<file path="src/rtl/bc_drive_route.sv">
`default_nettype none
// +--------------------------------------------------------------------------+
// | Module   : bc_drive_route                                                |
// | Purpose  : Bus-connect datapath for the program sequencer. Captures the  |
// |            source operand into the bus data register (DRR), delivers the |
// |            destination operand (DM read data, DRR or immediate) to the   |
// |            write-back side, runs the DM-write req/ack handshake and      |
// |            raises a stall while a DM access is outstanding.              |
// | Ports    : clk, rst_n (async, active-low)                                |
// |            ps_bc_drr_slct, ps_bc_di_slct, ps_dm_wr, ps_imm  - sequencer  |
// |            xb_dt, ps_stk_dt, dg_dt                          - DRR srcs   |
// |            dm_rd_dt, dm_rd_vld, dm_wr_ack                   - DM side    |
// |            bc_dm_wr_req, bc_dm_wr_dt                        - DM write   |
// |            bc_dt, bc_dt_vld, bc_stall                       - results    |
// | Config   : BC_OUT_REG_EN - register bc_dt / bc_dt_vld (one extra cycle)  |
// | Revision : 1.0 - initial release                                         |
// +--------------------------------------------------------------------------+
module bc_drive_route #(
  parameter int DW = 16
) (
  input  logic          clk,
  input  logic          rst_n,
  input  logic [1:0]    ps_bc_drr_slct,
  input  logic [1:0]    ps_bc_di_slct,
  input  logic          ps_dm_wr,
  input  logic [DW-1:0] ps_imm,
  input  logic [DW-1:0] xb_dt,
  input  logic [DW-1:0] ps_stk_dt,
  input  logic [DW-1:0] dg_dt,
  input  logic [DW-1:0] dm_rd_dt,
  input  logic          dm_rd_vld,
  input  logic          dm_wr_ack,
  output logic          bc_dm_wr_req,
  output logic [DW-1:0] bc_dm_wr_dt,
  output logic [DW-1:0] bc_dt,
  output logic          bc_dt_vld,
  output logic          bc_stall
);

  typedef enum logic [1:0] {
    IDLE    = 2'd0,
    RD_WAIT = 2'd1,
    WR_WAIT = 2'd2
  } state_t;

  state_t        state;
  logic [DW-1:0] drr_reg;
  logic [DW-1:0] imm_reg;
  logic          wr_pend;

  // Operation in flight this cycle: a wait state owns the operation it
  // latched on entry, otherwise it is decoded fresh from the issue select.
  logic op_rd;
  logic op_wr;
  logic op_xfer;
  logic op_imm;

  always_comb begin
    op_rd   = 1'b0;
    op_wr   = 1'b0;
    op_xfer = 1'b0;
    op_imm  = 1'b0;
    case (state)
      IDLE: begin
        case (ps_bc_di_slct)
          2'b00:   op_rd = 1'b1;
          2'b01: begin
            op_wr   = wr_pend;
            op_xfer = ~wr_pend;
          end
          2'b10:   op_imm = 1'b1;
          default: ;
        endcase
      end
      RD_WAIT: op_rd = 1'b1;
      WR_WAIT: op_wr = 1'b1;
      default: ;
    endcase
  end

  logic          stall;
  logic          dt_vld_c;
  logic [DW-1:0] dt_c;

  // Outputs are forced low while reset is held so nothing escapes the
  // combinational issue decode during reset.
  assign stall    = rst_n & ((op_rd & ~dm_rd_vld) | (op_wr & ~dm_wr_ack));
  assign dt_vld_c = rst_n & ((op_rd & dm_rd_vld) | op_xfer | op_imm);

  always_comb begin
    dt_c = '0;
    if (dt_vld_c) begin
      if (op_rd)        dt_c = dm_rd_dt;
      else if (op_xfer) dt_c = drr_reg;
      else              dt_c = imm_reg;
    end
  end

  assign bc_stall     = stall;
  assign bc_dm_wr_req = rst_n & op_wr;
  assign bc_dm_wr_dt  = rst_n ? drr_reg : '0;

  // Single sequential block: FSM plus capture stage. Capture is frozen while
  // stalled, which also keeps drr_reg (the write data) stable in WR_WAIT.
  always_ff @(posedge clk or negedge rst_n) begin
    if (!rst_n) begin
      state   <= IDLE;
      drr_reg <= '0;
      imm_reg <= '0;
      wr_pend <= 1'b0;
    end else begin
      if (stall) state <= op_rd ? RD_WAIT : WR_WAIT;
      else       state <= IDLE;

      if (!stall) begin
        case (ps_bc_drr_slct)
          2'b00:   drr_reg <= xb_dt;
          2'b01:   drr_reg <= ps_stk_dt;
          2'b10:   drr_reg <= dg_dt;
          default: drr_reg <= drr_reg;
        endcase
        imm_reg <= ps_imm;
        wr_pend <= ps_dm_wr;
      end
    end
  end

`ifdef BC_OUT_REG_EN
  logic [DW-1:0] dt_q;
  logic          dt_vld_q;

  always_ff @(posedge clk or negedge rst_n) begin
    if (!rst_n) begin
      dt_q     <= '0;
      dt_vld_q <= 1'b0;
    end else begin
      dt_q     <= dt_c;
      dt_vld_q <= dt_vld_c;
    end
  end

  assign bc_dt     = dt_q;
  assign bc_dt_vld = dt_vld_q;
`else
  assign bc_dt     = dt_c;
  assign bc_dt_vld = dt_vld_c;
`endif

endmodule
`default_nettype wire

</file>
<file path="config.mk">
export PLATFORM = ihp-sg13g2
export DESIGN_NAME = bc_drive_route
export DESIGN_NICKNAME = d
export VERILOG_FILES = /design/src/rtl/bc_drive_route.sv
export SDC_FILE = /design/constraint.sdc
export NUM_CORES = 1
export LEC_CHECK = 0
export BUFFER_PORTS_ARGS = -buffer_cell sg13g2_buf_4
export CORE_AREA = 20 20 123 126
export CTS_BUF_LIST = sg13g2_buf_8
export DETAILED_ROUTE_END_ITERATION = 8
export DIE_AREA = 0 0 143 146
export PLACE_DENSITY = 0.68
export RECOVER_POWER = 25
export SYNTH_ARGS = -nofsm -noshare
export SYNTH_HDL_FRONTEND = slang
export SYNTH_SLANG_ARGS = --single-unit
export TNS_END_PERCENT = 1
</file>
<file path="constraint.sdc">
create_clock -name clk -period 3.4 [get_ports clk]
set_clock_uncertainty 0.2 [all_clocks]
set_input_delay 0 -clock clk [delete_from_list [all_inputs] [get_ports clk]]
set_output_delay 0 -clock clk [all_outputs]
set_load 0.02 [all_outputs]
</file>
# ---- After elaboration in Yosys (flattened, before gate mapping)
# Index checks and enable logic that the tools add are counted.
# Widths: inputs -> output; s select.
dict set report word_totals {
  ff_bits 35
  output_inout_bits 35
}
dict set report op_classes {
  eq_ne 6
  n_mux 15
  bitwise 13
  n_reduce_logical 5
}
# op count
set ops {}
lappend ops {{$mux 16} 4}
lappend ops {{$pmux 16 s3} 1}
lappend ops {{$and 1x1->1} 6}
lappend ops {{$eq 2x1->1 const B} 3}
lappend ops {{$eq 2x2->1 const B} 3}
lappend ops {{$logic_not 2->1} 3}
lappend ops {{$mux 1} 6}
lappend ops {{$mux 2} 2}
lappend ops {{$not 1->1} 4}
lappend ops {{$pmux 1 s2} 2}
lappend ops {{$or 1x1->1} 3}
lappend ops {{$reduce_bool 3->1} 1}
lappend ops {{$reduce_and 2->1} 1}

# ---- Logic depth before layout (Yosys ltp)
# Gate-level depths: netlist of run 1.
dict set report logic_depth {
  word_depth 8
  mapped_depth 9
  depth_no_buf 5
}

# ---- Worst setup path after synthesis of run 1
# No wires, ideal clock.
dict set report synth_timing {
  kind {reg-to-reg}
  from {register wr_pend}
  to {register drr_reg[0]}
  t_arrival_ps 941
  required_ps 3068
  setup_slack_ps 2127
  path_stages_with_launch 9
  n_path_buf 3
  path_cell_list {dfrbpq_1 nand3b_1 a21oi_2 a22oi_1 buf_4 o21ai_1 buf_4 buf_8 a22oi_1}
}
dict set report synth_between {
  elab_chain_cells 7
}
# element line
set synth_rtl {}
lappend synth_rtl {{start, declared} 49} ;# logic wr_pend;
lappend synth_rtl {{start signal, assigned} 123} ;# wr_pend <= ps_dm_wr;
lappend synth_rtl {{$mux 1} 65} ;# case (ps_bc_di_slct)
lappend synth_rtl {{$pmux 1 s2} 63} ;# case (state)
lappend synth_rtl {{$and 1x1->1} 87} ;# assign stall = rst_n & ((op_rd & ~dm_rd_vld) | (op_wr & ~dm_wr_ack));
lappend synth_rtl {{$or 1x1->1} 87}
lappend synth_rtl {{$and 1x1->1} 87}
lappend synth_rtl {{$not 1->1 (no line)} n/a}
lappend synth_rtl {{$reduce_and 2->1 (no line)} n/a}
lappend synth_rtl {{end signal, assigned} 117} ;# 2'b00: drr_reg <= xb_dt;
lappend synth_rtl {{end signal, assigned} 118} ;# 2'b01: drr_reg <= ps_stk_dt;
lappend synth_rtl {{end signal, assigned} 119} ;# 2'b10: drr_reg <= dg_dt;
lappend synth_rtl {{end, declared} 47} ;# logic [DW-1:0] drr_reg;
# Every way passes these cells.
# A chain may end at the register's enable or synchronous reset.

# ---- Worst setup path in the final report of run 1
dict set report layout_timing {
  from {input port ps_bc_drr_slct[0]}
  to {register drr_reg[1]}
}
dict set report layout_between {
  elab_chain_cells 3
  word_cells_on_any_way 6
}
# element line
set layout_rtl {}
lappend layout_rtl {{start, declared} 23} ;# input logic [1:0] ps_bc_drr_slct,
lappend layout_rtl {{$eq 2x2->1 (tied with other cells)} 116} ;# case (ps_bc_drr_slct)
lappend layout_rtl {{$reduce_bool 3->1 (no line)} n/a}
lappend layout_rtl {{$reduce_and 2->1 (no line)} n/a}
# Parallel ways exist; a longest one is shown, timed or not.

==> impl_metrics.tcl, run 1 <==
set metrics [dict create \
    period_share 0.626 \
    final_common_cell "buf_4" \
    cts_tree "built" \
    firstDrtPassIters 4 \
    gp_congestion 0.575 \
    postCtsResizedCells 0 \
    grt_pass1_wl_mm 17.7 \
    multi_input_area_sq_um 2050 \
    synth_cell_types 23 \
    viasPerCell 5.25 \
    cp_max_fo 8 \
    place_area_sq_um 5890 \
    final_cells 452 \
    cts_max_level 3 \
    p_leak_nw 292 \
    power_density_nw_per_um2 176 \
    start_util 0.390 \
    io_buffers 123 \
    rsz0062_at_grt "no" \
    cp-end-kind "register" \
    design_area_sq_um 6950 \
    drc 0 \
    worstSetupPathType "input pin to register" \
    setup_viol 0 \
    area.growth.synth_to_final_pct 69.7 \
    syn_avg_cell_area_sq_um 16.1 \
    syn_area_sq_um 4090 \
    pin_count 124 \
    wl_metal2_mm 6.36 \
    gr-total-overflow 0 \
    ant_nets 0 \
    ir_worst_vdd_v 0.00219 \
    fin_util 0.663 \
    groute.usage.overall 0.0766 \
    placed_cells 387 \
    antenna_cells 0 \
    min_period_ns 2.13 \
    cts.sinks 35 \
    postCtsSetupBuffers 0 \
    die_w_microns 143 \
    syn-num-nets 343 \
    timing.fmax_mhz 470 \
    ys_seq_area_frac 0.419 \
    drv_cap 0 \
    cts_buffers 9 \
    drtIter0Drc 106 \
    worstMarginPinSlew_ns 0.421 \
    fp.dieH_microns 146 \
    total_power_mw 1.22 \
    arrival_ns 1.98 \
    min_path_type "input pin to register" \
    synth-seq-cells 35 \
    route.metal4.wl_microns 55 \
    die-area_sq_um 20900 \
    clk_pin_slew_ns 0.03 \
    layout.nets 538 \
    syn_inst 254 \
    seqCellArea_sq_um 1710 \
    hpwl_mm 9.41 \
    crit_path_start_kind "input pin" \
    fill_cells 517 \
    clk_latency_ns 0.17 \
    wl_mm 11.5 \
    final_cell_mix "buf_4 (121), dlygate4sd3_1 (51), mux2_1 (35), dfrbpq_1 (35), buf_1 (33)" \
    num_vias 2371 \
    wl_metal3_mm 5.08 \
    grt_antenna_before_repair 0 \
    worst-r2r-setup-slack_ns 1.42 \
    yosysWarningCount 1 \
    cts_max_path_buffers 2 \
    grt_max_degree 9 \
    tns_ns 0 \
    cts-root-buf "buf_8" \
    hold_viol_final 0 \
    grt_pass1_vias 2620 \
    status "completed" \
    num_tap_cells 0 \
    relSlewSlack 0.832 \
    drive_gt1_frac 0.299 \
    row_count 27 \
    drv_slew 0 \
    crit_required_ns 3.25 \
    drv_fanout 0 \
    drt-wirelength-per-cell_microns 25.4 \
    core_area_sq_um 10500 \
    ctsHoldBuffers 51 \
]
[synthesized netlist by cell type]
master	n	area share
a21o_1	4	0.012
a21oi_2	1	0.0035
a221oi_1	15	0.053
a22oi_1	17	0.045
and2_1	20	0.044
buf_1	11	0.020
buf_2	5	0.011
buf_4	3	0.011
buf_8	2	0.012
dfrbpq_1	35	0.42
inv_1	20	0.027
inv_2	1	0.0018
mux2_1	35	0.16
nand2_1	1	0.0018
nand2b_1	15	0.033
nand3b_1	1	0.0031
nor2_1	16	0.028
nor2_2	1	0.0027
nor2b_1	18	0.040
nor2b_2	1	0.0031
nor3_1	15	0.033
nor4_2	1	0.0053
o21ai_1	16	0.035
[cells by family after synthesis]
logic type | synth area share
DFF | 0.419
muxes | 0.155
buffers and inverters | 0.0811
and+or+nand+nor | 0.195
AOI/OAI and AO/OA | 0.150
[worst max-delay path: stages]
cell	delay, ns
dlygate4sd3_1	0.36
buf_4	0.11
inv_1	0.09
nor2_2	0.13
buf_1	0.15
buf_1	0.18
nand2b_1	0.08
o21ai_1	0.04
dlygate4sd3_1	0.38
a22oi_1	0.06
dlygate4sd3_1	0.39
[layer usage]
metal,vias to the layer above,global-route usage,part of all wire
Metal5,-,0,0
Metal4,0,0,0.0048
Metal3,12,0.121,0.44
Metal2,1054,0.193,0.55
Metal1,1305,-,-
[final cells by class]
cell class,instances,area share
multi-input cells,177,0.295
flip-flops and latches,35,0.247
clock buffers,9,0.0306
repair buffers,205,0.407
inverters,21,0.0167
clock inverters,5,0.00392
[per-stage QoR]
| step | hold slack [ns] | worst slack [ns] |
|---|---|---|
| 2_1_floorplan | -0.103 | 2.13 |
| 3_3_place_gp | -0.00450 | 1.65 |
| 3_5_place_dp | -0.00477 | 1.62 |
| 4_1_cts | 0.0132 | 1.30 |
| 5_1_grt | 0.0434 | 1.16 |
| 6_report | 0.0204 | 1.27 |
[path summary, 6_finish.rpt]
check,endpoint,depth (start not counted),from
setup / recovery,drr_reg[1],11,ps_bc_drr_slct[0]
hold / removal,drr_reg[14],5,xb_dt[14]
setup reg to reg,drr_reg[1],7,state[0]
hold reg to reg,drr_reg[8],2,drr_reg[8]
max in group asynchronous,drr_reg[3],5,rst_n
min in group asynchronous,state[1],2,rst_n
[power by group]
group / switching (mW) / internal (mW)
registers: 0.0191 / 0.594
clock network: 0.116 / 0.198
logic: 0.110 / 0.180
(Power assumes the default switching activity.)
==> run 2: changes to the inputs <==
--- a/config.mk
+++ b/config.mk
@@ -10,7 +10,7 @@
 export CTS_BUF_LIST = sg13g2_buf_8
 export DETAILED_ROUTE_END_ITERATION = 8
 export DIE_AREA = 0 0 143 146
-export PLACE_DENSITY = 0.68
+export PLACE_DENSITY = 0.71
 export RECOVER_POWER = 25
 export SYNTH_ARGS = -nofsm -noshare
 export SYNTH_HDL_FRONTEND = slang
==> constraint.sdc (replaced) <==
create_clock -name clk -period 1.7 [get_ports clk]
set_clock_uncertainty 0.2 [all_clocks]
set_input_delay 0 -clock clk [delete_from_list [all_inputs] [get_ports clk]]
set_output_delay 0 -clock clk [all_outputs]
set_load 0.02 [all_outputs]
==> impl_metrics.tcl, run 2 (synthesis gave the netlist of run 1 again) <==
set metrics [dict create \
    status "completed" \
    gp_congestion 0.583 \
    cts-root-buf "buf_8" \
    p_leak_nw 292 \
    min_path_type "input pin to output pin" \
    viasPerCell 5.39 \
    area.growth.synth_to_final_pct 70.2 \
    grt_pass1_vias 2693 \
    total_power_mw 2.45 \
    drv_fanout 0 \
    grt_util_metal2 0.201 \
    cts_buffers 9 \
    cp-end-kind "output pin" \
    die_w_microns 143 \
    crit_required_ns 1.50 \
    ir_worst_vdd_v 0.00425 \
    tns_ns 0 \
    worstSetupPathType "input pin to output pin" \
    antenna_cells 0 \
    pin_count 124 \
    worstMarginPinSlew_ns 0.274 \
    hold_viol_final 0 \
    io_buffers 123 \
    setup_viol 0 \
    final_cell_mix "buf_4 (121), dlygate4sd3_1 (50), mux2_1 (35), dfrbpq_1 (35), buf_1 (27)" \
    r2r_cells 6 \
    drive_gt1_frac 0.317 \
    cts_tree "built" \
    drtIter0Drc 107 \
    rsz0062_at_grt "no" \
    drv_slew 0 \
    arrival_ns 1.42 \
    cts_max_path_buffers 2 \
    num_tap_cells 0 \
    num_vias 2449 \
    cts.sinks 35 \
    core_area_sq_um 10500 \
    start_util 0.390 \
    layout.nets 540 \
    groute.usage.overall 0.0797 \
    power_density_nw_per_um2 351 \
    die-area_sq_um 20900 \
    cts_max_level 3 \
    gr-usage-metal3 0.125 \
    gr-total-overflow 0 \
    min_path_cells 4 \
    top_usage_layer "Metal2" \
    row_count 27 \
    postCtsSetupBuffers 0 \
    firstDrtPassIters 4 \
    hpwl_mm 9.76 \
    min_period_ns 1.62 \
    drc 0 \
    grt_max_degree 9 \
    hold-worst-slack_ns 0.0346 \
    drt-wirelength-per-cell_microns 26.9 \
    final_common_cell "buf_4" \
    drv_cap 0 \
    wl_mm 12.2 \
    grt_antenna_before_repair 0 \
    cp_max_fo 8 \
    grtUsagemetal4 0 \
    fp.dieH_microns 146 \
    period_share 0.951 \
    relSlewSlack 0.891 \
    timing.fmax_mhz 619 \
    crit_path_start_kind "input pin" \
    ant_nets 0 \
    clk_latency_ns 0.17 \
    grt_pass1_wl_mm 18.3 \
]
## run 2: cell types whose count changed in the layout (fill, tap and decap cells not counted)
| cell | change |
|---|---|
| buf_2 | +9 |
| dlygate4sd3_1 | -1 |
| buf_1 | -6 |
## run 2: final timing paths
| check | startpoint | to | slack (ns) |
|---|---|---|---|
| worst max-delay path | rst_n | bc_stall | 0.08 |
| min in group asynchronous | rst_n | state[0] | 0.21 |
| worst max register to register | wr_pend | drr_reg[7] | 0.23 |
| worst min-delay path | dm_rd_dt[14] | bc_dt[14] | 0.03 |
| max in group asynchronous | rst_n | drr_reg[5] | 0.54 |
| worst min register to register | drr_reg[8] | drr_reg[8] | 0.11 |
## run 2: per-stage QoR
| stage | area, sq um | instances | util | setup WS [ns] |
|---|---|---|---|---|
| 2_1_floorplan | 4090 | 254 | - | 0.427 |
| 3_3_place_gp | 5920 | 390 | 0.565 | 0.313 |
| 3_5_place_dp | 5920 | 390 | 0.565 | 0.221 |
| 4_1_cts | 6980 | 454 | 0.665 | 0.00819 |
| 5_1_grt | 6970 | 454 | 0.665 | 0.00191 |
| 6_report | 6970 | 454 | 0.665 | 0.0839 |
## run 2: power by group
part | switching, mW | internal, mW | total [mW]
sequential | 0.0407 | 1.19 | 1.23
clock | 0.234 | 0.397 | 0.631
combinational | 0.225 | 0.360 | 0.585
total | 0.500 | 1.95 | 2.45
## run 2: routing by layer
layer	vias up	wire length, microns	share of wire
Metal1	1310	-	-
Metal3	38	5230	0.43
Metal5	-	0	0
Metal2	1101	6800	0.56
Metal4	0	168	0.014
## run 2: layout make-up
type	count	area [sq um]
Clock buffer	9	212
Clock inverter	5	27.2
Fill cell	516	3520
Inverter	21	116
Multi-Input combinational cell	177	2050
Sequential cell	35	1710
Timing Repair Buffer	207	2850
## run 2: repair_timing
action | CTS | global route
hold buffers | 50 | 0
resized for setup | 0 | 3
endpoints found under the hold margin | 40 | 0
setup endpoints to repair | 0 | 3
## run 2: worst max-delay path: stages
cell,delay (ns)
dlygate4sd3_1,0.35
buf_4,0.12
buf_2,0.12
nand2b_1,0.08
a21oi_2,0.10
a22oi_1,0.17
buf_2,0.17
buf_1,0.16
inv_1,0.05
buf_4,0.10
==> run 3: changes to the inputs <==
--- a/config.mk
+++ b/config.mk
@@ -5,12 +5,14 @@
 export SDC_FILE = /design/constraint.sdc
 export NUM_CORES = 1
 export LEC_CHECK = 0
+export ABC_AREA = 1
+export ABC_CLOCK_PERIOD_IN_PS = 1700
 export BUFFER_PORTS_ARGS = -buffer_cell sg13g2_buf_4
-export CORE_AREA = 20 20 123 126
+export CORE_AREA = 20 20 129 132
 export CTS_BUF_LIST = sg13g2_buf_8
 export DETAILED_ROUTE_END_ITERATION = 8
-export DIE_AREA = 0 0 143 146
-export PLACE_DENSITY = 0.71
+export DIE_AREA = 0 0 149 152
+export PLACE_DENSITY = 0.7
 export RECOVER_POWER = 25
 export SYNTH_ARGS = -nofsm -noshare
 export SYNTH_HDL_FRONTEND = slang
==> impl_metrics.tcl, run 3 <==
set metrics [dict create \
    firstDrtPassIters 4 \
    cp_top_family "simple AND/OR/NAND/NOR gates" \
    design_area_sq_um 7420 \
    io_buffers 123 \
    cts_buffers 9 \
    timing.fmax_mhz 671 \
    ant_nets 0 \
    hold_viol_final 0 \
    postCtsResizedCells 0 \
    synthTopCellsByCount "nand2_1 (134), inv_1 (44), nand3_1 (37)" \
    yosysTopAreaCell "dfrbpq_1" \
    grt_pass1_vias 3131 \
    cts_tree "built" \
    crit_chain "nor3_2 > buf_1 > buf_1 > nand3_1 > nand3_1 > nand2_1 > nor2_2 > buf_4" \
    core_area_sq_um 11500 \
    worstMarginPinSlew_ns 0.216 \
    min_path_type "input pin to register" \
    p_leak_nw 314 \
    crit_required_ns 1.50 \
    cts-root-buf "buf_8" \
    slowest_delay_ns 0.19 \
    cts.sinks 35 \
    syn_inst 398 \
    fp.dieH_microns 152 \
    status "completed" \
    pin_count 124 \
    cts_max_level 3 \
    rsz0062_at_grt "no" \
    crit_path_start_kind "register" \
    row_count 28 \
    route.metal4.wl_microns 121 \
    arrival_ns 1.29 \
    wl_mm 12.8 \
    grt_max_degree 9 \
    gr-total-overflow 0 \
    antenna_cells 0 \
    min_path_cells 6 \
    worst-path-stages 8 \
    power_density_nw_per_um2 333 \
    gp_congestion 0.570 \
    drv_slew 0 \
    worst-path-buf-inv 3 \
    drv_fanout 0 \
    yosysWarningCount 1 \
    hold-worst-slack_ns 0.00780 \
    layout.nets 684 \
    final_common_cell "nand2_1" \
    drt-wirelength-per-cell_microns 21.4 \
    num_tap_cells 0 \
    cts_max_path_buffers 2 \
    cp_max_fo 8 \
    area.growth.synth_to_final_pct 59.7 \
    synth-seq-cells 35 \
    wl_metal3_mm 5.26 \
    tns_ns 0 \
    period_share 0.877 \
    synth_flop_cell "dfrbpq_1" \
    highest_layer "Metal5" \
    wl_metal2_mm 7.41 \
    ir_worst_vdd_v 0.0111 \
    synth_top_area_share 0.369 \
    ys_seq_area_frac 0.369 \
    worstSetupPathType "register to output pin" \
    die-area_sq_um 22600 \
    r2r_cells 8 \
    multi_input_area_sq_um 2460 \
    drc 0 \
    relSlewSlack 0.914 \
    fill_cells 634 \
    num_vias 2925 \
    setup_viol 0 \
    grt_pass1_wl_mm 19.7 \
    yosys-top-cells-area "dfrbpq_1 (37%), nand2_1 (21%), nand3_1 (7.2%), nor2b_1 (6.4%), inv_1 (5.2%)" \
    min_period_ns 1.49 \
    clk_pin_slew_ns 0.03 \
    slowest_stage "dfrbpq_1" \
    groute.usage.overall 0.0765 \
    seqCellArea_sq_um 1710 \
    die_w_microns 149 \
    synth.most_common_cell "nand2_1" \
    start_util 0.404 \
    clk_latency_ns 0.17 \
    viasPerCell 4.89 \
    drv_cap 0 \
    grt_antenna_before_repair 0 \
    place_area_sq_um 6500 \
    final_cell_mix "nand2_1 (134), buf_4 (117), inv_1 (49), buf_1 (46), dlygate4sd3_1 (43)" \
    drtIter0Drc 99 \
    syn_avg_cell_area_sq_um 11.7 \
    synth_cell_types 19 \
    syn-num-nets 487 \
    hpwl_mm 10.6 \
    drive_gt1_frac 0.239 \
    cp-end-kind "output pin" \
    syn_area_sq_um 4640 \
]
-- run 3: cell type report --
class,instances,area share
clock buffer,9,0.0286
clock inverter,5,0.00367
inverter,45,0.0333
multi-input combinational,296,0.332
sequential,35,0.231
timing repair buffer,208,0.371
-- run 3: worst paths after layout --
check	startpoint	endpoint	slack, ns
worst min register to register	imm_reg[10]	imm_reg[10]	0.09
worst min-delay path	ps_stk_dt[13]	drr_reg[13]	0.008
worst max register to register	wr_pend	imm_reg[2]	0.28
min in group asynchronous	rst_n	imm_reg[6]	0.09
worst max-delay path	wr_pend	bc_dt[8]	0.21
max in group asynchronous	rst_n	drr_reg[3]	0.75
-- run 3: tightest hold or removal path, stage by stage --
cell and delay (ns):
buf_4 0.05, nor2b_1 0.06, nor2_1 0.06, nand2_1 0.06, nand4_1 0.05, nand2_1 0.05
-- run 3: through the flow --
step | util | cells | power (mW) | worst slack [ns]
after floorplan | - | 398 | 1.53 | 0.560
after detailed placement | 0.566 | 539 | 1.80 | 0.251
final | 0.646 | 598 | 2.47 | 0.210
after CTS | 0.648 | 596 | 2.49 | 0.0558
after global placement | 0.566 | 539 | 1.79 | 0.353
after global routing | 0.646 | 598 | 2.57 | 0.0575
-- run 3: where the power goes --
group          switching [mW]  internal [mW]  total (mW)
Sequential             0.0463           1.21        1.26
Combinational           0.262          0.336       0.598
Clock                   0.216          0.396       0.612
Total                   0.524           1.95        2.47
-- run 3: metal layers --
metal | up-vias | global-route usage
Metal5 | - | 0
Metal4 | 4 | 0
Metal3 | 23 | 0.114
Metal2 | 1242 | 0.201
Metal1 | 1656 | -
-- run 3: timing repair --
action                                 in CTS  in global routing
setup buffers                               0                  2
hold buffers                               43                  0
setup endpoints to repair                   0                  7
endpoints found under the hold margin      33                  0
-- run 3: logic make-up after synthesis --
| family | after synthesis | synth area share |
|---|---|---|
| AND/OR/NAND/NOR | 276 | 0.490 |
| buffers and inverters | 67 | 0.100 |
| flip-flops | 35 | 0.369 |
| AO/OA/AOI/OAI | 19 | 0.0371 |
| XOR/XNOR | 1 | 0.00313 |
